This run uses the ASAP7 PDK with modified .lib files. The gates' delay, capacitance and power values were changed, so the results differ from those of the original ASAP7. The other PDK files (.lef, .gds, wire RC) are unchanged.

===== src/rtl/lfsr_stream_cracker.sv =====
// lfsr_stream_cracker
//   Recovers the LFSR seed and tap pattern of an encrypted byte stream from
//   its PAD_CHAR preamble (all NUM_PTRN candidates checked in parallel), then
//   decrypts the remainder, strips leading PAD_CHAR bytes and emits plaintext
//   over valid/ready.
//
// Ports
//   clk, init_n            clock, async active-low reset
//   start, abort           begin message (from IDLE) / sync return to IDLE
//   in_data/valid/last     encrypted byte stream, in_ready back-pressures it
//   out_data/valid/last    plaintext stream, out_ready from the sink
//   busy, done             not-IDLE, one-cycle end-of-message pulse
//   found, err             sticky status until next start/abort/reset
//   ptrn_idx, seed         identified tap pattern and initial LFSR state

// One candidate tap pattern: next LFSR state and preamble match for this byte.
module lfsr_stream_cracker_lane #(
  parameter int                DATA_W   = 8,
  parameter int                LFSR_W   = 6,
  parameter logic [LFSR_W-1:0] PTRN     = '0,
  parameter logic [DATA_W-1:0] PAD_CHAR = 8'h5F
) (
  input  logic [LFSR_W-1:0] state_i,
  input  logic [DATA_W-1:0] data_i,
  output logic [LFSR_W-1:0] nxt_o,
  output logic              match_o
);
  assign nxt_o   = {state_i[LFSR_W-2:0], ^(state_i & PTRN)};
  // keystream is the zero-extended state
  assign match_o = ((data_i ^ DATA_W'(nxt_o)) == PAD_CHAR);
endmodule

module lfsr_stream_cracker #(
  parameter int                         DATA_W    = 8,
  parameter int                         LFSR_W    = 6,
  parameter int                         NUM_PTRN  = 6,
  parameter logic [NUM_PTRN*LFSR_W-1:0] PTRN_LIST = {6'h39, 6'h36, 6'h33, 6'h30, 6'h2D, 6'h21},
  parameter logic [DATA_W-1:0]          PAD_CHAR  = 8'h5F,
  parameter int                         PRE_CHK   = 6,
  parameter int                         MAX_LEN   = 64
) (
  input  logic                        clk,
  input  logic                        init_n,
  input  logic                        start,
  input  logic                        abort,
  input  logic [DATA_W-1:0]           in_data,
  input  logic                        in_valid,
  input  logic                        in_last,
  output logic                        in_ready,
  output logic [DATA_W-1:0]           out_data,
  output logic                        out_valid,
  output logic                        out_last,
  input  logic                        out_ready,
  output logic                        busy,
  output logic                        done,
  output logic                        found,
  output logic                        err,
  output logic [$clog2(NUM_PTRN)-1:0] ptrn_idx,
  output logic [LFSR_W-1:0]           seed
);
  localparam int IDX_W = $clog2(NUM_PTRN);
  localparam int CNT_W = $clog2(MAX_LEN + 1);

  typedef enum logic [2:0] {S_IDLE, S_PRE, S_DECRYPT, S_FLUSH, S_DRAIN} state_e;

  state_e                          state_q;
  logic [CNT_W-1:0]                cnt_q, cnt_d;
  logic [NUM_PTRN-1:0][LFSR_W-1:0] lfsr_q, lfsr_nxt;
  logic [NUM_PTRN-1:0]             alive_q, alive_d, lane_match;
  logic [LFSR_W-1:0]               seed_c, seed_c_q, seed_q, key_sel;
  logic [IDX_W-1:0]                ptrn_idx_q, sel_idx;
  logic                            any_alive, byte0_ok, strip_q, is_last, accept, drop;
  logic [DATA_W-1:0]               pt, out_data_q;
  logic                            out_valid_q, out_last_q, done_q, found_q, err_q;

  for (genvar p = 0; p < NUM_PTRN; p++) begin : g_lane
    lfsr_stream_cracker_lane #(
      .DATA_W  (DATA_W),
      .LFSR_W  (LFSR_W),
      .PTRN    (PTRN_LIST[p*LFSR_W +: LFSR_W]),
      .PAD_CHAR(PAD_CHAR)
    ) u_lane (
      .state_i(lfsr_q[p]),
      .data_i (in_data),
      .nxt_o  (lfsr_nxt[p]),
      .match_o(lane_match[p])
    );
  end

  // Byte 0 fixes the seed's low bits; only the upper bits can disqualify it.
  assign seed_c   = in_data[LFSR_W-1:0] ^ PAD_CHAR[LFSR_W-1:0];
  assign byte0_ok = ((in_data ^ DATA_W'(seed_c)) == PAD_CHAR);
  assign alive_d  = (cnt_q == '0) ? {NUM_PTRN{byte0_ok}} : (alive_q & lane_match);

  // Lowest surviving pattern wins.
  always_comb begin
    sel_idx   = '0;
    any_alive = 1'b0;
    for (int p = NUM_PTRN - 1; p >= 0; p--) begin
      if (alive_d[p]) begin
        sel_idx   = IDX_W'(p);
        any_alive = 1'b1;
      end
    end
  end

  always_comb begin
    key_sel = '0;
    for (int p = 0; p < NUM_PTRN; p++)
      if (IDX_W'(p) == ptrn_idx_q) key_sel = lfsr_nxt[p];
  end

  assign pt      = in_data ^ DATA_W'(key_sel);
  assign drop    = strip_q && (pt == PAD_CHAR);
  // Reaching MAX_LEN ends the message exactly like in_last.
  assign is_last = in_last || (cnt_q >= CNT_W'(MAX_LEN - 1));
  assign cnt_d   = (cnt_q == CNT_W'(MAX_LEN)) ? cnt_q : cnt_q + 1'b1;

  // abort gates acceptance so no byte is consumed on the abort cycle.
  always_comb begin
    in_ready = 1'b0;
    if (!abort) begin
      case (state_q)
        S_PRE, S_DRAIN: in_ready = 1'b1;
        S_DECRYPT:      in_ready = !out_valid_q || out_ready;
        default:        in_ready = 1'b0;
      endcase
    end
  end
  assign accept = in_valid && in_ready;

  always_ff @(posedge clk or negedge init_n) begin
    if (!init_n) begin
      state_q     <= S_IDLE;
      cnt_q       <= '0;
      lfsr_q      <= '0;
      alive_q     <= '0;
      seed_c_q    <= '0;
      seed_q      <= '0;
      ptrn_idx_q  <= '0;
      strip_q     <= 1'b0;
      out_data_q  <= '0;
      out_valid_q <= 1'b0;
      out_last_q  <= 1'b0;
      done_q      <= 1'b0;
      found_q     <= 1'b0;
      err_q       <= 1'b0;
    end else begin
      done_q <= 1'b0;
      if (out_valid_q && out_ready) begin
        out_valid_q <= 1'b0;
        out_last_q  <= 1'b0;
      end
      if (abort) begin
        state_q     <= S_IDLE;
        out_valid_q <= 1'b0;
        out_last_q  <= 1'b0;
        found_q     <= 1'b0;
        err_q       <= 1'b0;
      end else begin
        case (state_q)
          S_IDLE: if (start) begin
            found_q    <= 1'b0;
            err_q      <= 1'b0;
            ptrn_idx_q <= '0;
            seed_q     <= '0;
            cnt_q      <= '0;
            alive_q    <= '0;
            strip_q    <= 1'b1;
            state_q    <= S_PRE;
          end
          S_PRE: if (accept) begin
            cnt_q   <= cnt_d;
            alive_q <= alive_d;
            for (int p = 0; p < NUM_PTRN; p++)
              lfsr_q[p] <= (cnt_q == '0) ? seed_c : lfsr_nxt[p];
            if (cnt_q == '0) seed_c_q <= seed_c;
            if (is_last) begin
              err_q   <= 1'b1;
              done_q  <= 1'b1;
              state_q <= S_IDLE;
            end else if (cnt_q == CNT_W'(PRE_CHK - 1)) begin
              if (any_alive) begin
                found_q    <= 1'b1;
                ptrn_idx_q <= sel_idx;
                seed_q     <= seed_c_q;
                state_q    <= S_DECRYPT;
              end else begin
                err_q   <= 1'b1;
                state_q <= S_DRAIN;
              end
            end
          end
          S_DECRYPT: if (accept) begin
            cnt_q  <= cnt_d;
            lfsr_q <= lfsr_nxt;
            if (!drop) begin
              strip_q     <= 1'b0;
              out_data_q  <= pt;
              out_valid_q <= 1'b1;
              out_last_q  <= is_last;
            end
            if (is_last) state_q <= S_FLUSH;
          end
          // Hold off done until the final plaintext byte has left.
          S_FLUSH: if (!out_valid_q) begin
            done_q  <= 1'b1;
            state_q <= S_IDLE;
          end
          S_DRAIN: if (accept) begin
            cnt_q <= cnt_d;
            if (is_last) begin
              done_q  <= 1'b1;
              state_q <= S_IDLE;
            end
          end
          default: state_q <= S_IDLE;
        endcase
      end
    end
  end

  assign out_data  = out_data_q;
  assign out_valid = out_valid_q;
  assign out_last  = out_last_q;
  assign busy      = (state_q != S_IDLE);
  assign done      = done_q;
  assign found     = found_q;
  assign err       = err_q;
  assign ptrn_idx  = ptrn_idx_q;
  assign seed      = seed_q;

endmodule

===== config.mk =====
export PLATFORM = asap7
export DESIGN_NAME = lfsr_stream_cracker
export DESIGN_NICKNAME = d
export VERILOG_FILES = /design/src/rtl/lfsr_stream_cracker.sv
export SDC_FILE = /design/constraint.sdc
export NUM_CORES = 1
export LEC_CHECK = 0
export BC_NLDM_LIB_FILES = /design/modified/asap7sc7p5t_AO_RVT_FF_nldm_211120.lib /design/modified/asap7sc7p5t_INVBUF_RVT_FF_nldm_220122.lib /design/modified/asap7sc7p5t_OA_RVT_FF_nldm_211120.lib /design/modified/asap7sc7p5t_SIMPLE_RVT_FF_nldm_211120.lib /design/modified/asap7sc7p5t_SEQ_RVT_FF_nldm_220123.lib
export BUFFER_PORTS_ARGS = -buffer_cell BUFx2_ASAP7_75t_R
export CORE_UTILIZATION = 62
export CORNER = BC
export DETAILED_ROUTE_END_ITERATION = 7
export PLACE_DENSITY = 0.85
export SLEW_MARGIN = 20
export SYNTH_ARGS = -nofsm -noshare
export SYNTH_HDL_FRONTEND = slang
export SYNTH_SLANG_ARGS = --single-unit

===== constraint.sdc =====
# times in ps, capacitances in fF
create_clock -name clk -period 660 [get_ports clk]
set_clock_uncertainty 20 [all_clocks]
set_input_delay 66 -clock clk [delete_from_list [all_inputs] [get_ports clk]]
set_output_delay 66 -clock clk [all_outputs]
set_load 5 [all_outputs]

===== asap7_excerpts/config.mk =====
# Some lines of asap7/config.mk
# A value set with ?= is a default, which the design's own settings replace.
export DONT_USE_CELLS          = *x1p*_ASAP7* *xp*_ASAP7*
export DONT_USE_CELLS          += SDF* ICG*
export PLACE_DENSITY ?= 0.60
export MIN_ROUTING_LAYER       ?= M2
export MIN_CLK_ROUTING_LAYER   ?= M4
export MAX_ROUTING_LAYER       ?= M7

===== asap7_excerpts/tech.lef =====
# Some lines of asap7/lef/asap7_tech_1x_201209.lef
LAYER M1
  TYPE ROUTING ;
  DIRECTION VERTICAL ;
  PITCH 0.036 ;
  WIDTH 0.018 ;
END M1
LAYER M2
  TYPE ROUTING ;
  DIRECTION HORIZONTAL ;
  WIDTH 0.018 ;
  PITCH 0.045 0.036 ;
END M2
LAYER M3
  TYPE ROUTING ;
  DIRECTION VERTICAL ;
  PITCH 0.036 ;
  WIDTH 0.018 ;
END M3
LAYER M4
  TYPE ROUTING ;
  DIRECTION HORIZONTAL ;
  PITCH 0.048 ;
  WIDTH 0.024 ;
END M4
LAYER M5
  TYPE ROUTING ;
  DIRECTION VERTICAL ;
  PITCH 0.048 ;
  WIDTH 0.024 ;
END M5
LAYER M6
  TYPE ROUTING ;
  DIRECTION HORIZONTAL ;
  PITCH 0.064 ;
  WIDTH 0.032 ;
END M6
LAYER M7
  TYPE ROUTING ;
  DIRECTION VERTICAL ;
  PITCH 0.064 ;
  WIDTH 0.032 ;
  TYPE ROUTING ;
  DIRECTION VERTICAL ;
END M7
# Some lines of asap7/lef/asap7sc7p5t_28_R_1x_220121a.lef
SITE asap7sc7p5t
  CLASS CORE ;
  SIZE 0.054 BY 0.270 ;
END asap7sc7p5t

===== asap7_excerpts/setRC.tcl =====
# Some lines of asap7/setRC.tcl
# Resistance in kohm and capacitance in fF, per um of wire. Final timing uses extracted values instead.
set_layer_rc -layer M2 -resistance 4.62311E-02 -capacitance 1.84542E-01
set_layer_rc -layer M3 -resistance 3.63251E-02 -capacitance 1.53955E-01
set_layer_rc -layer M4 -resistance 2.03083E-02 -capacitance 1.89434E-01
set_layer_rc -layer M5 -resistance 1.93005E-02 -capacitance 1.71593E-01
set_layer_rc -layer M6 -resistance 1.18619E-02 -capacitance 1.76146E-01
set_layer_rc -layer M7 -resistance 1.25311E-02 -capacitance 1.47030E-01
set_wire_rc -signal -resistance 3.23151E-02 -capacitance 1.73323E-01
set_wire_rc -clock -resistance 5.13971E-02 -capacitance 1.44549E-01

===== asap7_excerpts/modified/cells.lib =====
/* modified .lib (not the original values) */
/* Excerpt of the modified library that the flow read. It holds, for a selection of cell families,
   the type with the most total area after synthesis (run 1). It also covers part of the worst setup
   path after layout (run 1). Delay tables are given for some arcs of that path, cut to the rows and
   columns near its slews and loads. Where several tables fit an arc's edges, the slowest sets its
   delay; tables that set no delay on this path are left out. Further tables are examples, with
   their first few index points only. Units and nominal conditions, the same in each file, are given
   once. Everything else is left out. */
/* /design/modified/asap7sc7p5t_AO_RVT_FF_nldm_211120.lib (modified) */
library (asap7sc7p5t_AO_RVT_FF_nldm_211120) {
  delay_model : table_lookup;
  capacitive_load_unit (1,ff);
  leakage_power_unit : "1pW";
  time_unit : "1ps";
  voltage_unit : "1V";
  nom_voltage : 0.77;
  lu_table_template (delay_template_7x7_x1) {
    variable_1 : input_net_transition;
    variable_2 : total_output_net_capacitance;
  }
  power_lut_template (power_template_7x7_x1) {
    variable_1 : input_transition_time;
    variable_2 : total_output_net_capacitance;
  }
  cell (AO21x1_ASAP7_75t_R) {
    area : 0.08748;
    leakage_power () {
      value : 71.3531;
    }
    pin (Y) {
      direction : output;
      function : "(A1 * A2) + (B)";
      timing () {
        related_pin : "B";
        timing_sense : positive_unate;
        timing_type : combinational;
        when : "(!A1 * A2)";
        cell_rise (delay_template_7x7_x1) {
          index_1 ("10, 20, 40");
          index_2 ("0.72, 1.44");
          values ( \
            "11.0036, 12.9627", \
            "12.9766, 14.9763", \
            "15.6193, 17.6277" \
          );
        }
      }
      internal_power () {
        related_pin : "B";
        when : "(!A1 * !A2)";
        rise_power (power_template_7x7_x1) {
          index_1 ("5, 10, 20");
          index_2 ("0.72, 1.44");
          values ( \
            "0.137019, 0.143465", \
            "0.13044, 0.135744", \
            "0.126588, 0.131396" \
          );
        }
      }
    }
    pin (A1) {
      direction : input;
      capacitance : 0.483606;
      rise_capacitance : 0.483606;
      fall_capacitance : 0.477046;
    }
    pin (A2) {
      direction : input;
      capacitance : 0.494655;
      rise_capacitance : 0.494655;
      fall_capacitance : 0.494521;
    }
    pin (B) {
      direction : input;
      capacitance : 0.494881;
      rise_capacitance : 0.488918;
      fall_capacitance : 0.494881;
    }
  }
  cell (AOI211x1_ASAP7_75t_R) {
    area : 0.17496;
    pin (Y) {
      direction : output;
      function : "(!A1 * !B * !C) + (!A2 * !B * !C)";
      timing () {
        related_pin : "C";
        timing_sense : negative_unate;
        timing_type : combinational;
        when : "(!A1 * A2 * !B)";
        cell_rise (delay_template_7x7_x1) {
          index_1 ("160, 320");
          index_2 ("0.72, 1.44");
          values ( \
            "24.2358, 30.5273", \
            "32.352, 40.3819" \
          );
        }
      }
    }
    pin (A1) {
      direction : input;
      capacitance : 0.714301;
      rise_capacitance : 0.707538;
      fall_capacitance : 0.714301;
    }
    pin (A2) {
      direction : input;
      capacitance : 0.77766;
      rise_capacitance : 0.765326;
      fall_capacitance : 0.77766;
    }
    pin (B) {
      direction : input;
      capacitance : 0.760557;
      rise_capacitance : 0.747834;
      fall_capacitance : 0.760557;
    }
    pin (C) {
      direction : input;
      capacitance : 0.82655;
      rise_capacitance : 0.82655;
      fall_capacitance : 0.825263;
    }
  }
}
/* /design/modified/asap7sc7p5t_INVBUF_RVT_FF_nldm_220122.lib (modified) */
library (asap7sc7p5t_INVBUF_RVT_FF_nldm_211120) {
  lu_table_template (delay_template_7x7_x1) {
    variable_1 : input_net_transition;
    variable_2 : total_output_net_capacitance;
  }
  cell (BUFx2_ASAP7_75t_R) {
    area : 0.0729;
    leakage_power () {
      value : 77.411;
    }
    pin (Y) {
      direction : output;
      function : "A";
      timing () {
        related_pin : "A";
        timing_sense : positive_unate;
        timing_type : combinational;
        cell_rise (delay_template_7x7_x1) {
          index_1 ("5, 10, 20");
          index_2 ("1.44, 2.88, 5.76");
          values ( \
            "7.82813, 9.23894, 11.7406", \
            "8.76875, 10.176, 12.6792", \
            "10.4357, 11.8341, 14.331" \
          );
        }
      }
    }
    pin (A) {
      direction : input;
      capacitance : 0.461634;
      rise_capacitance : 0.461634;
      fall_capacitance : 0.461365;
    }
  }
  cell (INVx1_ASAP7_75t_R) {
    area : 0.04374;
    leakage_power () {
      value : 17.2866;
    }
    pin (Y) {
      direction : output;
      function : "!A";
      timing () {
        related_pin : "A";
        timing_sense : negative_unate;
        timing_type : combinational;
        cell_rise (delay_template_7x7_x1) {
          index_1 ("40, 80");
          index_2 ("1.44, 2.88, 5.76");
          values ( \
            "10.3088, 14.3653, 20.5078", \
            "13.9294, 19.3369, 27.6062" \
          );
        }
      }
    }
    pin (A) {
      direction : input;
      capacitance : 0.711065;
      rise_capacitance : 0.711025;
      fall_capacitance : 0.711065;
    }
  }
}
/* /design/modified/asap7sc7p5t_OA_RVT_FF_nldm_211120.lib (modified) */
library (asap7sc7p5t_OA_RVT_FF_nldm_211120) {
  lu_table_template (delay_template_7x7_x1) {
    variable_1 : input_net_transition;
    variable_2 : total_output_net_capacitance;
  }
  cell (OA211x2_ASAP7_75t_R) {
    area : 0.11664;
    leakage_power () {
      value : 72.5142;
    }
    pin (Y) {
      direction : output;
      function : "(A1 * B * C) + (A2 * B * C)";
      timing () {
        related_pin : "A1";
        timing_sense : positive_unate;
        timing_type : combinational;
        cell_rise (delay_template_7x7_x1) {
          index_1 ("5, 10");
          index_2 ("1.44, 2.88, 5.76");
          values ( \
            "17.6167, 20.2416, 24.5769", \
            "18.9086, 21.4464, 25.8026" \
          );
        }
      }
    }
    pin (A1) {
      direction : input;
      capacitance : 0.530343;
      rise_capacitance : 0.525906;
      fall_capacitance : 0.530343;
    }
    pin (A2) {
      direction : input;
      capacitance : 0.559011;
      rise_capacitance : 0.558666;
      fall_capacitance : 0.559011;
    }
    pin (B) {
      direction : input;
      capacitance : 0.428277;
      rise_capacitance : 0.428277;
      fall_capacitance : 0.421685;
    }
    pin (C) {
      direction : input;
      capacitance : 0.438316;
      rise_capacitance : 0.438316;
      fall_capacitance : 0.430359;
    }
  }
}
/* /design/modified/asap7sc7p5t_SIMPLE_RVT_FF_nldm_211120.lib (modified) */
library (asap7sc7p5t_SIMPLE_RVT_FF_nldm_250407) {
  lu_table_template (delay_template_7x7) {
    variable_1 : input_net_transition;
    variable_2 : total_output_net_capacitance;
  }
  power_lut_template (power_template_7x7) {
    variable_1 : input_transition_time;
    variable_2 : total_output_net_capacitance;
  }
  cell (AND2x2_ASAP7_75t_R) {
    area : 0.08748;
    cell_leakage_power : 80.4228;
    leakage_power () {
      value : 80.4228;
    }
    pin (Y) {
      direction : output;
      function : "(A * B)";
    }
    pin (A) {
      direction : input;
      capacitance : 0.588148;
      rise_capacitance : 0.588148;
      fall_capacitance : 0.576405;
    }
    pin (B) {
      direction : input;
      capacitance : 0.600091;
      rise_capacitance : 0.599185;
      fall_capacitance : 0.600091;
    }
  }
  cell (AND2x4_ASAP7_75t_R) {
    area : 0.1458;
    pin (Y) {
      direction : output;
      function : "(A * B)";
      timing () {
        related_pin : "B";
        timing_sense : positive_unate;
        timing_type : combinational;
        cell_rise (delay_template_7x7) {
          index_1 ("10, 20");
          index_2 ("5.76, 11.52, 23.04");
          values ( \
            "11.699, 14.5041, 19.6589", \
            "13.3843, 16.1886, 21.3491" \
          );
        }
      }
    }
    pin (A) {
      direction : input;
      capacitance : 1.17342;
      rise_capacitance : 1.17342;
      fall_capacitance : 1.14991;
    }
    pin (B) {
      direction : input;
      capacitance : 1.13079;
      rise_capacitance : 1.12878;
      fall_capacitance : 1.13079;
    }
  }
  cell (NAND2x1_ASAP7_75t_R) {
    area : 0.08748;
    cell_leakage_power : 54.0369;
    leakage_power () {
      value : 54.0369;
    }
    pin (Y) {
      direction : output;
      function : "(!A) + (!B)";
      timing () {
        related_pin : "A";
        timing_sense : negative_unate;
        timing_type : combinational;
        cell_rise (delay_template_7x7) {
          index_1 ("5, 10");
          index_2 ("0.72, 1.44, 2.88");
          values ( \
            "4.96316, 6.24461, 8.73555", \
            "6.01215, 7.30125, 9.80915" \
          );
        }
      }
    }
    pin (A) {
      direction : input;
      capacitance : 0.917133;
      rise_capacitance : 0.917133;
      fall_capacitance : 0.888513;
    }
    pin (B) {
      direction : input;
      capacitance : 0.918467;
      rise_capacitance : 0.917099;
      fall_capacitance : 0.918467;
    }
  }
  cell (NOR2x1_ASAP7_75t_R) {
    area : 0.08748;
    cell_leakage_power : 22.019;
    leakage_power () {
      value : 22.019;
    }
    pin (Y) {
      direction : output;
      function : "(!A * !B)";
      timing () {
        related_pin : "A";
        timing_sense : negative_unate;
        timing_type : combinational;
        cell_rise (delay_template_7x7) {
          index_1 ("5, 10");
          index_2 ("0.72, 1.44, 2.88");
          values ( \
            "6.6585, 8.51233, 12.1382", \
            "7.85451, 9.76751, 13.4115" \
          );
        }
      }
    }
    pin (A) {
      direction : input;
      capacitance : 0.827974;
      rise_capacitance : 0.80009;
      fall_capacitance : 0.827974;
    }
    pin (B) {
      direction : input;
      capacitance : 0.839184;
      rise_capacitance : 0.839184;
      fall_capacitance : 0.837695;
    }
  }
  cell (OR3x1_ASAP7_75t_R) {
    area : 0.08748;
    cell_leakage_power : 72.0786;
    leakage_power () {
      value : 72.0786;
    }
    pin (Y) {
      direction : output;
      function : "(A) + (B) + (C)";
      timing () {
        related_pin : "A";
        timing_sense : positive_unate;
        timing_type : combinational;
        cell_rise (delay_template_7x7) {
          index_1 ("5, 10, 20");
          index_2 ("0.72, 1.44");
          values ( \
            "6.89002, 8.32561", \
            "7.86062, 9.29803", \
            "9.18638, 10.6445" \
          );
        }
      }
    }
    pin (A) {
      direction : input;
      capacitance : 0.666769;
      rise_capacitance : 0.666769;
      fall_capacitance : 0.665516;
    }
    pin (B) {
      direction : input;
      capacitance : 0.625451;
      rise_capacitance : 0.613489;
      fall_capacitance : 0.625451;
    }
    pin (C) {
      direction : input;
      capacitance : 0.659193;
      rise_capacitance : 0.645826;
      fall_capacitance : 0.659193;
    }
  }
  cell (TIEHIx1_ASAP7_75t_R) {
    area : 0.04374;
    cell_leakage_power : 0.484314;
    leakage_power () {
      value : 0.484314;
    }
    pin (H) {
      direction : output;
      function : "1";
    }
  }
  cell (XNOR2x2_ASAP7_75t_R) {
    area : 0.16038;
    cell_leakage_power : 158.996;
    leakage_power () {
      value : 158.996;
    }
    pin (Y) {
      direction : output;
      function : "(A * B) + (!A * !B)";
      timing () {
        related_pin : "A";
        timing_sense : non_unate;
        timing_type : combinational;
        cell_rise (delay_template_7x7) {
          index_1 ("5, 10");
          index_2 ("1.44, 2.88, 5.76");
          values ( \
            "13.0632, 14.4917, 17.0563", \
            "13.7911, 15.223, 17.785" \
          );
        }
      }
      internal_power () {
        related_pin : "B";
        rise_power (power_template_7x7) {
          index_1 ("5, 10, 20");
          index_2 ("1.44, 2.88, 5.76");
          values ( \
            "2.15252, 2.18649, 2.21532", \
            "2.13195, 2.16389, 2.19448", \
            "2.11949, 2.15206, 2.18294" \
          );
        }
      }
    }
    pin (A) {
      direction : input;
      capacitance : 0.81168;
      rise_capacitance : 0.806873;
      fall_capacitance : 0.81168;
    }
    pin (B) {
      direction : input;
      capacitance : 0.760755;
      rise_capacitance : 0.760755;
      fall_capacitance : 0.688663;
    }
  }
}
/* /design/modified/asap7sc7p5t_SEQ_RVT_FF_nldm_220123.lib (modified) */
library (asap7sc7p5t_SEQ_RVT_FF_nldm_220123) {
  lu_table_template (delay_template_7x7) {
    variable_1 : input_net_transition;
    variable_2 : total_output_net_capacitance;
  }
  power_lut_template (passive_power_template_7x1) {
    variable_1 : input_transition_time;
  }
  cell (DFFASRHQNx1_ASAP7_75t_R) {
    area : 0.37908;
    leakage_power () {
      value : 181.137;
    }
    pin (QN) {
      direction : output;
      function : "IQN";
      timing () {
        related_pin : "CLK";
        timing_sense : non_unate;
        timing_type : rising_edge;
        cell_fall (delay_template_7x7) {
          index_1 ("10, 20");
          index_2 ("2.88, 5.76, 11.52");
          values ( \
            "42.9821, 51.5532, 65.3795", \
            "45.4782, 54.0497, 67.8736" \
          );
        }
      }
    }
    pin (CLK) {
      direction : input;
      capacitance : 0.503152;
      rise_capacitance : 0.503152;
      fall_capacitance : 0.502958;
      internal_power () {
        when : "(!D * !RESETN * !SETN * !QN)";
        rise_power (passive_power_template_7x1) {
          index_1 ("5, 10");
          values ( \
            "0.451575, 0.445041" \
          );
        }
      }
    }
    pin (D) {
      direction : input;
      capacitance : 0.623429;
      rise_capacitance : 0.623429;
      fall_capacitance : 0.620511;
    }
    pin (RESETN) {
      direction : input;
      capacitance : 0.802909;
      rise_capacitance : 0.802909;
      fall_capacitance : 0.800303;
    }
    pin (SETN) {
      direction : input;
      capacitance : 1.16446;
      rise_capacitance : 1.16211;
      fall_capacitance : 1.16446;
    }
    ff (IQN,IQNN) {
      clear : "!SETN";
      clocked_on : "CLK";
      next_state : "!D";
      preset : "!RESETN";
    }
  }
}

# results with the modified .lib
Use of the excerpt's cells after synthesis (run 1) --
Instances and area:
- DFFASRHQNx1 | number 81, total area 30.705 µm²
- AO21x1 | number 73, total area 6.386 µm²
- XNOR2x2 | number 28, total area 4.491 µm²
- INVx1 | number 65, total area 2.843 µm²
- AND2x2 | number 31, total area 2.712 µm²
- OA211x2 | number 20, total area 2.333 µm²
- NOR2x1 | number 24, total area 2.100 µm²
- NAND2x1 | number 22, total area 1.925 µm²
- AOI211x1 | number 10, total area 1.750 µm²
- BUFx2 | number 21, total area 1.531 µm²
- OR3x1 | number 12, total area 1.050 µm²
- AND2x4 | number 1, total area 0.146 µm²
- TIEHIx1 | number 1, total area 0.044 µm²
- other types (30) | number 188, total area 22.964 µm²
- total | number 577, total area 80.977 µm²

Cell delays on the worst setup path of the routed design (run 1) --
Extracted parasitics: loads include the wires, and delays are computed at the effective capacitance, not at the whole load.
Launch: path kind reg2reg, clock arrival at the launching flip-flop 28.7 ps
Arcs:
- DFFASRHQNx1 | timing arc CLK to QN, transitions rise to fall, wire delay to the input 0.0 ps, slew at the input 13.2 ps, fanout 13, load 10.18 fF, arc delay 62.6 ps
- INVx1 | timing arc A to Y, transitions fall to rise, wire delay to the input 0.6 ps, slew at the input 57.8 ps, fanout 3, load 2.21 fF, arc delay 14.3 ps
- OA211x2 | timing arc B to Y, transitions rise to rise, wire delay to the input 0.2 ps, slew at the input 18.1 ps, fanout 1, load 0.72 fF, arc delay 19.4 ps
- OA211x2 | timing arc A1 to Y, transitions rise to rise, wire delay to the input 0.1 ps, slew at the input 7.7 ps, fanout 2, load 1.96 fF, arc delay 19.2 ps
- AND2x4 | timing arc B to Y, transitions rise to rise, wire delay to the input 0.2 ps, slew at the input 10.9 ps, fanout 9, load 8.18 fF, arc delay 12.3 ps
- OAI21x1 | timing arc B to Y, transitions rise to fall, wire delay to the input 1.7 ps, slew at the input 12.5 ps, fanout 44, load 38.66 fF, arc delay 65.9 ps
- AOI211x1 | timing arc C to Y, transitions fall to rise, wire delay to the input 19.0 ps, slew at the input 184.4 ps, fanout 1, load 0.56 fF, arc delay 24.0 ps
- AO21x1 | timing arc B to Y, transitions rise to rise, wire delay to the input 0.0 ps, slew at the input 31.9 ps, fanout 1, load 0.74 fF, arc delay 14.6 ps
At the end point: data arrival time 282.8 ps, required time 655.0 ps, setup slack 372.2 ps

# results with the modified .lib
==> results of run 1 <==
[report_power, final]
part	internal, mW	switching [mW]
Sequential	0.378	0.0899
Clock	0.0554	0.0696
Combinational	0.495	0.271
[layout by cell type (no fill, tap or decap), types with 4 or more instances in the layout]
master,instances
DFFASRHQNx1,81
TIEHIx1,81
AO21x1,73
INVx1,65
BUFx2,38
AND2x2,31
AOI21x1,29
XNOR2x2,28
XOR2x2,26
NOR2x1,24
AND3x1,22
NAND2x1,22
OA211x2,20
OA21x2,19
OR3x1,12
OR2x2,10
AND4x1,10
AOI211x1,10
OAI21x1,9
BUFx4,9
OR4x1,8
AO32x1,4
AND5x1,4
INVx4,4
[kinds of logic after synthesis]
group	after synthesis	share of synthesized area (%)
AND/OR/NAND/NOR	153	17.6
XOR/XNOR	57	11.3
AO/OA/AOI/OAI	182	25.4
other	1	0.0540
buffers and inverters	103	7.71
flip-flops	81	37.9
[per-layer routing]
metal	up-vias	GRT usage (%)	part of all wire (%)
M1	2069	-	-
M2	3153	24.6	34
M3	424	24.9	54
M4	43	2.71	10
M5	0	2.97	2.3
M6	0	0	0
M7	-	0	0
[worst reg2reg max path: cells and delay by family, from the launching register on]
family | cells | stage delay [ps]
buffers and inverters | 1 | 15
flip-flops | 1 | 63
AO/OA/AOI/OAI | 5 | 164
AND/OR/NAND/NOR | 1 | 12
[stage by stage]
stage,setup WS [ps],hold slack [ps],cell area [sq um],power (mW)
after floorplan,417,13.1,84.5,1.17
after global placement,383,14.1,86.4,1.22
after detailed placement,379,15.6,86.4,1.23
after CTS,380,15.8,87.9,1.36
after global routing,366,15.9,87.9,1.39
final,372,15.4,87.9,1.36
[worst max path at each step]
stage	to	slack, ps	cells past startpoint
floorplan	seed[5]	417	11
global placement	lfsr_q[0]	383	7
detailed placement	lfsr_q[19]	379	7
CTS	lfsr_q[19]	380	7
global route	lfsr_q[27]	366	7
finish	lfsr_q[25]	372	7
[area by class of cell]
type,instances,area [sq um],share of cell area (%)
tap,84,2.45,2.79
clock buffer,10,1.06,1.21
clock inverter,6,0.481,0.547
inverter,66,2.90,3.30
multi-input combinational,392,44.0,50.0
tie,81,3.54,4.03
sequential,81,30.7,34.9
timing repair buffer,38,2.77,3.15
[registers in the layout, indices dropped and copies added (netlist names)]
| name | flops |
|---|---|
| seed | 6 |
| found | 1 |
| lfsr_q | 36 |
| alive_q | 6 |
| state_q | 3 |
| done | 1 |
| out_data | 8 |
| cnt_q | 7 |
| ptrn_idx | 3 |
| out_last | 1 |
| err | 1 |
| strip_q | 1 |
| seed_c_q | 6 |
| out_valid | 1 |
==> reports/metrics.csv, run 1 <==
stage,metric,value,unit
clocking,htree_levels,3,
routing,routedWlPerCell,2.15,microns
placed_design,port_buffers,38,
clocking,cts_buffers,9,
timing,hold_viol,0,
placed_design,gp_congestion,0.562,
hold_path,hold_class,reg2reg,
hold_path,worstHoldEndpoint,lfsr_q[11],
global_routing,grtUsageTotal,11.4,%
cells_and_area,final_core_util,68.0,%
cells_and_area,nets,684,
routing,dr_wl_m3,876,microns
synthesis,synth_common_cells,"81 x DFFASRHQNx1, 73 x AO21x1, 65 x INVx1",
die,fp.dieArea,180,sq um
routing,drt_pass1_iterations,4,
run_status,status,"finished, final reports clean",
synthesis,syn_area,81.0,sq um
timing,setup_tns,0,ps
timing,final_max_slew_viol_count,0,
global_routing,grt_pass1_wl,2610,microns
power_and_ir_drop,power.density,15500,mW/mm^2
synthesis,yosysWarnings,1,
power_and_ir_drop,p_leak,40.6,nW
critical_path,cp_max_fo,44,
global_routing,grt_max_degree,82,
clocking,clock-sinks,81,
critical_path,r2r_cells,7,
synthesis,synth_seq_cells,81,
placed_design,hpwl,1210,microns
clocking,clk_pin_slew,13,ps
critical_path,critPathTopFamily,compound AO/OA/AOI/OAI gates,
synthesis,synthFlopType,DFFASRHQNx1,
synthesis,synth_top_area_share,37.9,%
critical_path,crit_chain,INVx1 > OA211x2 > OA211x2 > AND2x4 > OAI21x1 > AOI211x1 > AO21x1,
routing,drt_wl_total,1630,microns
critical_path,cpMaxStageDelayCell,OAI21x1,
synthesis,synth_top_area_cell,DFFASRHQNx1,
timing,min_period,288,ps
timing,grt_setup_unrepaired,false,
hold_path,whs_path_depth,1,
synthesis,synth_cells,577,
synthesis,synth_cell_types,43,
critical_path,cp-startpoint,state_q[1],
cells_and_area,antenna_cells,0,
routing,vias_per_cell,7.51,
critical_path,crit_buf_inv,1,
global_routing,first_global_vias,5225,
power_and_ir_drop,ir_drop,5.78,mV
cells_and_area,syn2layout_area_growth,8.55,%
die,io_pins,39,
die,core,129,sq um
clocking,cts_hold_buf,0,
die,num_rows,42,
cells_and_area,final-instance-count-excl-fill,758,
clocking,cts_root_buf,BUFx4,
critical_path,r2r-end,lfsr_q[25],
placed_design,placed_cells,742,
critical_path,cp.required,655,ps
die,die_w,13.4,microns
die,die_y,13.4,microns
critical_path,worstReg2RegStart,state_q[1],
routing,dr_wl_m4,164,microns
routing,vias,5689,
timing,setup_viol,0,
critical_path,path_class,reg2reg,
clocking,clock_latency,29,ps
flow_run,maxCapViolCount,0,
critical_path,critPathMaxStageDelay,66,ps
clocking,cts_tree,built,
clocking,post-cts-setup-buffers,0,
routing,ant_nets,0,
critical_path,cp-start-kind,flop,
critical_path,crit_path_end_kind,flop,
critical_path,worstPathArrival,283,ps
clocking,clockBufferDepth,2,
timing,worstMarginPinSlew,231,ps
timing,fin_crit_sh,43.6,%
synthesis,syn_area_per_cell,0.140,sq um
routing,dr.first_iter.drc_count,84,
cells_and_area,layout-drive-gt1-share,30.9,%
critical_path,cp_common_cell,OA211x2,
global_routing,grt-ovfl-total,0,
synthesis,synth_area_leaders,"DFFASRHQNx1 38%, AO21x1 7.9%, XNOR2x2 5.5%, XOR2x2 5.1%, AOI21x1 4.2%",
synthesis,synthArstFlopShare,100,%
routing,route.layer.m2.wl,554,microns
cells_and_area,fillers,646,
routing,drc,0,
synthesis,synth_most_common_cell,DFFASRHQNx1,
die,start_util,62.7,%
timing,max_freq,3470,MHz
critical_path,r2r_setup_slack,372,ps
timing,relSlewSlack,27.8,%
hold_path,hold_start,lfsr_q[11],
synthesis,ys_seq_area_share,37.9,%
clocking,ctsResizeCount,0,
Note: power is estimated with default switching activity, not from simulation.
==> inputs of run 2 (changes only) <==
- CORE_UTILIZATION: 62 -> 56
- PLACE_DENSITY: 0.85 -> 0.81
- clock period: 660 -> 250 ps (I/O delays scaled with it)
# results with the modified .lib
==> run 2 against run 1 <==
Effect of this change:
- clock-buffer cell count is 1 higher
- power grew to 2.7 times the previous value
- final cell count is 6.6% higher
- global-route usage is 0.58 points lower
- utilization is 3.5 points lower
- hold slack worse by 15 ps
- non-clock buffer count is 46 higher
- sequential power is 150% higher
- clock power grew to 2.6 times the previous value
- die area is 9.1% higher
- largest cell class unchanged
==> reports/metrics.csv, run 2 (same netlist as run 1, synthesis figures left out) <==
stage,metric,value,unit,change
run_status,status,"finished, final reports clean",,
placed_design,hpwl,1250,microns,+3.3%
power_and_ir_drop,power.density,40000,mW/mm^2,+160%
hold_path,whs_path_depth,3,,+2
routing,drt_pass1_iterations,4,,unchanged
hold_path,hold_class,in2reg,,
clocking,clock-sinks,81,,unchanged
power_and_ir_drop,switching_share,31.1,%,-0.64 points
global_routing,grt_max_degree,49,,-40%
die,die_w,14.0,microns,+4.4%
cells_and_area,largest_reg_flops,36,,unchanged
routing,routedWlPerCell,2.10,microns,-2.5%
clocking,clk_pin_slew,12,ps,about the same
critical_path,crit_chain,BUFx6f > INVx1 > AND2x2 > AO222x2 > XOR2x2 > AND4x1 > AO31x2 > BUFx3 > AOI21x1 > AO21x1,,
critical_path,cpMaxStageDelayCell,DFFASRHQNx1,,
critical_path,cp-start-kind,flop,,
timing,fin_crit_sh,90.7,%,+47 points
routing,dr.first_iter.drc_count,126,,+50%
routing,vias_per_cell,7.33,,-2.4%
die,io_pins,39,,unchanged
timing,grt_setup_unrepaired,false,,
global_routing,grt-ovfl-total,0,,unchanged
die,core,142,sq um,+10%
power_and_ir_drop,ir_drop,8.56,mV,+48%
global_routing,grt_pass1_wl,2670,microns,+2.4%
critical_path,r2r_cells,10,,+3
flow_run,maxCapViolCount,0,,unchanged
clocking,post-cts-setup-buffers,0,,unchanged
timing,relSlewSlack,71.7,%,+44 points
cells_and_area,final_core_util,64.6,%,-3.5 points
routing,dr_wl_m3,887,microns,+1.3%
global_routing,grtUsageTotal,10.8,%,-0.58 points
timing,final_max_slew_viol_count,0,,unchanged
routing,ant_nets,0,,unchanged
placed_design,gp_congestion,0.599,,+6.5%
power_and_ir_drop,power_frac_comb,59.4,%,+3.0 points
clocking,cts_tree,built,,
power_and_ir_drop,pwr-share-seq,31.7,%,-2.7 points
cells_and_area,mostFrequentLayoutCells,"81 x DFFASRHQNx1, 81 x TIEHIx1, 73 x AO21x1",,
power_and_ir_drop,p_int,2.53,mW,+170%
timing,min_period,227,ps,-61.0 ps
critical_path,critPathTopFamily,compound AO/OA/AOI/OAI gates,,
power_and_ir_drop,p_leak,44.0,nW,+8.4%
hold_path,hold_start,in_data[5],,
routing,vias,5921,,+4.1%
timing,max_freq,4410,MHz,+27%
critical_path,path_class,reg2reg,,
die,die_y,14.0,microns,+4.4%
global_routing,first_global_vias,5389,,+3.1%
routing,dr_wl_m4,170,microns,+3.7%
critical_path,critPathMaxStageDelay,37,ps,-29 ps
die,num_rows,44,,+4.8%
cells_and_area,antenna_cells,0,,unchanged
die,fp.dieArea,197,sq um,+9.1%
cells_and_area,layout-drive-gt1-share,35.3,%,+4.4 points
power_and_ir_drop,clkPwrFrac,8.9,%,-0.3 points
critical_path,r2r_setup_slack,23,ps,-349 ps
critical_path,crit_buf_inv,3,,+2
critical_path,crit_path_end_kind,flop,,
timing,hold_viol,0,,unchanged
cells_and_area,nets,730,,+6.7%
routing,drc,0,,unchanged
die,start_util,56.9,%,-5.8 points
clocking,htree_levels,3,,unchanged
clocking,cts_root_buf,BUFx4,,
critical_path,worstPathArrival,231,ps,-52 ps
cells_and_area,syn2layout_area_growth,13.5,%,
critical_path,worstReg2RegStart,ptrn_idx[0],,
power_and_ir_drop,p_switching,1.14,mW,+170%
critical_path,cp_max_fo,24,,-45%
clocking,clockBufferDepth,2,,unchanged
hold_path,worstHoldEndpoint,seed_c_q[5],,
timing,worstMarginPinSlew,90.5,ps,-140 ps
placed_design,port_buffers,38,,unchanged
clocking,cts_hold_buf,22,,+22
timing,setup_viol,0,,unchanged
routing,route.layer.m2.wl,580,microns,+4.7%
clocking,cts_buffers,9,,unchanged
clocking,ctsResizeCount,0,,unchanged
clocking,clock_latency,29,ps,about the same
cells_and_area,top_register,lfsr_q,,
routing,drt_wl_total,1700,microns,+3.9%
critical_path,cp.required,254,ps,-401 ps
timing,setup_tns,0,ps,unchanged
critical_path,r2r-end,out_data[3],,
[run 2: cell count changes in the layout (fill, tap and decap cells not counted), sizes merged]
| cell | change |
|---|---|
| BUF | +47 |
| INV | -1 |
[run 2: routing by layer]
| metal | vias up | GRT usage [%] | share of wire (%) |
|---|---|---|---|
| M2 | 3287 | 23.8 | 34 |
| M1 | 2162 | - | - |
| M3 | 417 | 22.7 | 52 |
| M4 | 55 | 2.20 | 10 |
| M6 | 0 | 0 | 0 |
| M5 | 0 | 3.71 | 3.4 |
| M7 | - | 0 | 0 |
[run 2: worst max-delay path by stage]
stage                 from           to  slack, ps  cells after the start
3_5_place_dp      cnt_q[5]      seed[2]         28                      9
2_1_floorplan   lfsr_q[16]      seed[5]         30                     10
3_3_place_gp     lfsr_q[9]  out_data[1]         30                      9
6_report       ptrn_idx[0]  out_data[3]         23                     10
4_1_cts           cnt_q[5]      seed[2]         25                      9
5_1_grt          lfsr_q[6]  out_data[3]         19                      9
[run 2: worst reg2reg max path: cells and delay by family (launching register included)]
kind / cells / stage delay, ps
AO/OA/AOI/OAI: 4 / 72
buffers and inverters: 3 / 48
flip-flops: 1 / 37
AND/OR/NAND/NOR: 2 / 29
XOR/XNOR: 1 / 16
[run 2: per-stage QoR]
step | hold slack (ps) | total power [mW] | setup WS, ps | instances | cell area [sq um]
floorplan | -10.0 | 3.08 | 29.9 | 657 | 84.5
global placement | 12.1 | 3.31 | 29.5 | 768 | 88.6
detailed placement | 12.6 | 3.33 | 27.7 | 768 | 88.6
finish | 0.651 | 3.68 | 23.2 | 808 | 91.9
global route | 0.0836 | 3.76 | 19.2 | 808 | 91.9
CTS | 0.00613 | 3.67 | 25.2 | 806 | 91.8
[run 2: final cells by class]
class	instances	area (sq um)
repair buffers	84	6.68
clock inverters	5	0.350
flip-flops and latches	81	30.7
clock buffers	11	1.21
multi-input cells	392	44.0
inverters	66	2.90
fillers	741	50.5
tie cells	81	3.54
well taps	88	2.57
[run 2: power by group through the flow]
stage	clock (mW)	combinational [mW]	sequential, mW
after floorplan	0	1.91	1.17
after global placement	0	2.14	1.17
after detailed placement	0	2.16	1.18
after CTS	0.331	2.17	1.16
after global routing	0.347	2.24	1.18
final	0.329	2.18	1.16
==> inputs of run 3 (changes only) <==
- CORE_UTILIZATION: 56 -> 62
- PLACE_DENSITY: 0.81 -> 0.85
- clock period: 250 -> 266 ps (I/O delays scaled with it)
# results with the modified .lib
==> run 3 against run 2 <==
Effect of this change:
- utilization up 5.4 points
- critical path type unchanged
- sequential cell count unchanged
- critical path depth down 4
- highest routed layer unchanged
- largest power group unchanged
==> reports/metrics.csv, run 3 (same netlist as run 1, synthesis figures left out) <==
stage,metric,value,unit,change
timing,grt_setup_unrepaired,false,,
routing,dr_wl_m4,174,microns,+2.4%
timing,hold_viol,0,,unchanged
routing,vias_per_cell,7.44,,+1.6%
die,fp.dieArea,180,sq um,-8.3%
routing,dr.first_iter.drc_count,149,,+18%
cells_and_area,top_register,lfsr_q,,
critical_path,cpMaxStageDelayCell,DFFASRHQNx1,,
critical_path,cp_common_cell,OA211x2,,
clocking,cts_tree,built,,
global_routing,grtUsageTotal,11.8,%,+1.0 points
routing,drt_wl_total,1710,microns,+0.59%
routing,ant_nets,0,,unchanged
die,io_pins,39,,unchanged
routing,dr_wl_m3,918,microns,+3.5%
cells_and_area,antenna_cells,0,,unchanged
flow_run,maxCapViolCount,0,,unchanged
clocking,htree_levels,3,,unchanged
clocking,clockBufferDepth,2,,unchanged
critical_path,worstReg2RegStart,state_q[2],,
die,num_rows,42,,-4.5%
routing,drc,0,,unchanged
clocking,cts_root_buf,BUFx4,,
clocking,ctsResizeCount,0,,unchanged
cells_and_area,largest_reg_flops,36,,unchanged
routing,routedWlPerCell,2.16,microns,+3.0%
critical_path,worstPathArrival,241,ps,+11 ps
critical_path,crit_path_end_kind,flop,,
cells_and_area,mostFrequentLayoutCells,"81 x DFFASRHQNx1, 81 x TIEHIx1, 73 x AO21x1",,
global_routing,first_global_vias,5403,,+0.26%
critical_path,cp-start-kind,flop,,
timing,max_freq,4060,MHz,-8.0%
global_routing,grt_max_degree,47,,-4.1%
cells_and_area,nets,715,,-2.1%
critical_path,crit_chain,OA211x2 > OA211x2 > AND2x4 > OA21x2 > OA211x2 > AOI21x1,,
cells_and_area,fillers,660,,-11%
placed_design,port_buffers,38,,unchanged
clocking,cts_buffers,9,,unchanged
placed_design,gp_congestion,0.564,,-5.7%
die,die_y,13.4,microns,-4.3%
timing,fin_crit_sh,92.6,%,+1.9 points
hold_path,hold_start,in_data[7],,
global_routing,grt_pass1_wl,2690,microns,+0.86%
timing,setup_tns,0,ps,unchanged
timing,worstMarginPinSlew,94.5,ps,+3.97 ps
routing,drt_pass1_iterations,4,,unchanged
critical_path,cp-startpoint,state_q[2],,
critical_path,critPathMaxStageDelay,56,ps,+19 ps
cells_and_area,final_core_util,70.0,%,+5.4 points
power_and_ir_drop,p_leak,42.6,nW,-3.1%
die,start_util,62.7,%,+5.8 points
placed_design,hpwl,1230,microns,-1.3%
cells_and_area,syn2layout_area_growth,11.6,%,
timing,setup_viol,0,,unchanged
timing,min_period,246,ps,+19.6 ps
clocking,clk_pin_slew,13,ps,about the same
routing,vias,5872,,-0.83%
critical_path,cp_max_fo,28,,+17%
die,die_w,13.4,microns,-4.3%
global_routing,grt-ovfl-total,0,,unchanged
run_status,status,"finished, final reports clean",,
clocking,clock-sinks,81,,unchanged
hold_path,hold_class,in2reg,,
power_and_ir_drop,ir_drop,13.9,mV,+62%
timing,relSlewSlack,70.5,%,-1.2 points
timing,final_max_slew_viol_count,0,,unchanged
die,core,129,sq um,-9.3%
clocking,clock_latency,29,ps,about the same
power_and_ir_drop,power.density,37700,mW/mm^2,-5.7%
cells_and_area,layout-drive-gt1-share,33.9,%,-1.4 points
routing,route.layer.m2.wl,563,microns,-2.9%
critical_path,path_class,reg2reg,,
critical_path,cp.required,261,ps,+7 ps
## run 3: final cells by class
| cell class | instances | area, sq um | share of cell area [%] |
|---|---|---|---|
| multi-input cells | 392 | 44.0 | 48.7 |
| flip-flops and latches | 81 | 30.7 | 34.0 |
| repair buffers | 69 | 5.25 | 5.81 |
| tie cells | 81 | 3.54 | 3.92 |
| inverters | 66 | 2.90 | 3.21 |
| well taps | 84 | 2.45 | 2.71 |
| clock buffers | 10 | 1.06 | 1.18 |
| clock inverters | 6 | 0.481 | 0.532 |
## run 3: worst paths after layout
path                                     to  slack (ps)  cells after the start
max in group asynchronous         lfsr_q[7]         192                      5
min in group asynchronous       seed_c_q[5]           5                      5
worst max register to register    lfsr_q[5]          20                      6
worst min-delay path            out_data[7]         0.7                      4
worst max-delay path              lfsr_q[5]          20                      6
worst min register to register   lfsr_q[17]          15                      1
## run 3: routing by layer
layer  share of wire (%)  vias up  track usage, %
M7                     0        -               0
M6                     0        0               0
M5                   3.0        0            3.76
M4                    10       50            2.62
M3                    54      400            25.6
M2                    33     3290            25.5
M1                     -     2132               -
## run 3: metrics by stage
stage                     hold WS [ps]  power, mW  setup slack, ps  instances  area [sq um]
after detailed placement          14.6       3.09             27.9        753          87.4
final                            0.679       3.41             19.7        789          90.4
after global routing             0.618       3.49             15.9        789          90.4
after global placement            14.5       3.06             32.3        753          87.4
after floorplan                  -8.44       2.89             45.9        657          84.5
after CTS                       0.0195       3.40             25.2        787          90.2
## run 3: repair_timing
item | CTS | global route
endpoints found under the hold margin | 48 | 2
setup buffers | 0 | 0
hold buffers | 18 | 2
## run 3: where the power goes
part / leakage [nW] / switching (mW) / internal (mW)
Clock: 0.907 / 0.170 / 0.138
Combinational: 32.9 / 0.724 / 1.26
Sequential: 8.84 / 0.184 / 0.937
Total: 42.6 / 1.08 / 2.33
## run 3: critical path, delay by kind of cell, from the launching register on
kind             cells  cell delay [ps]
flip-flops           1               56
AND/OR/NAND/NOR      1               12
AO/OA/AOI/OAI        5              138
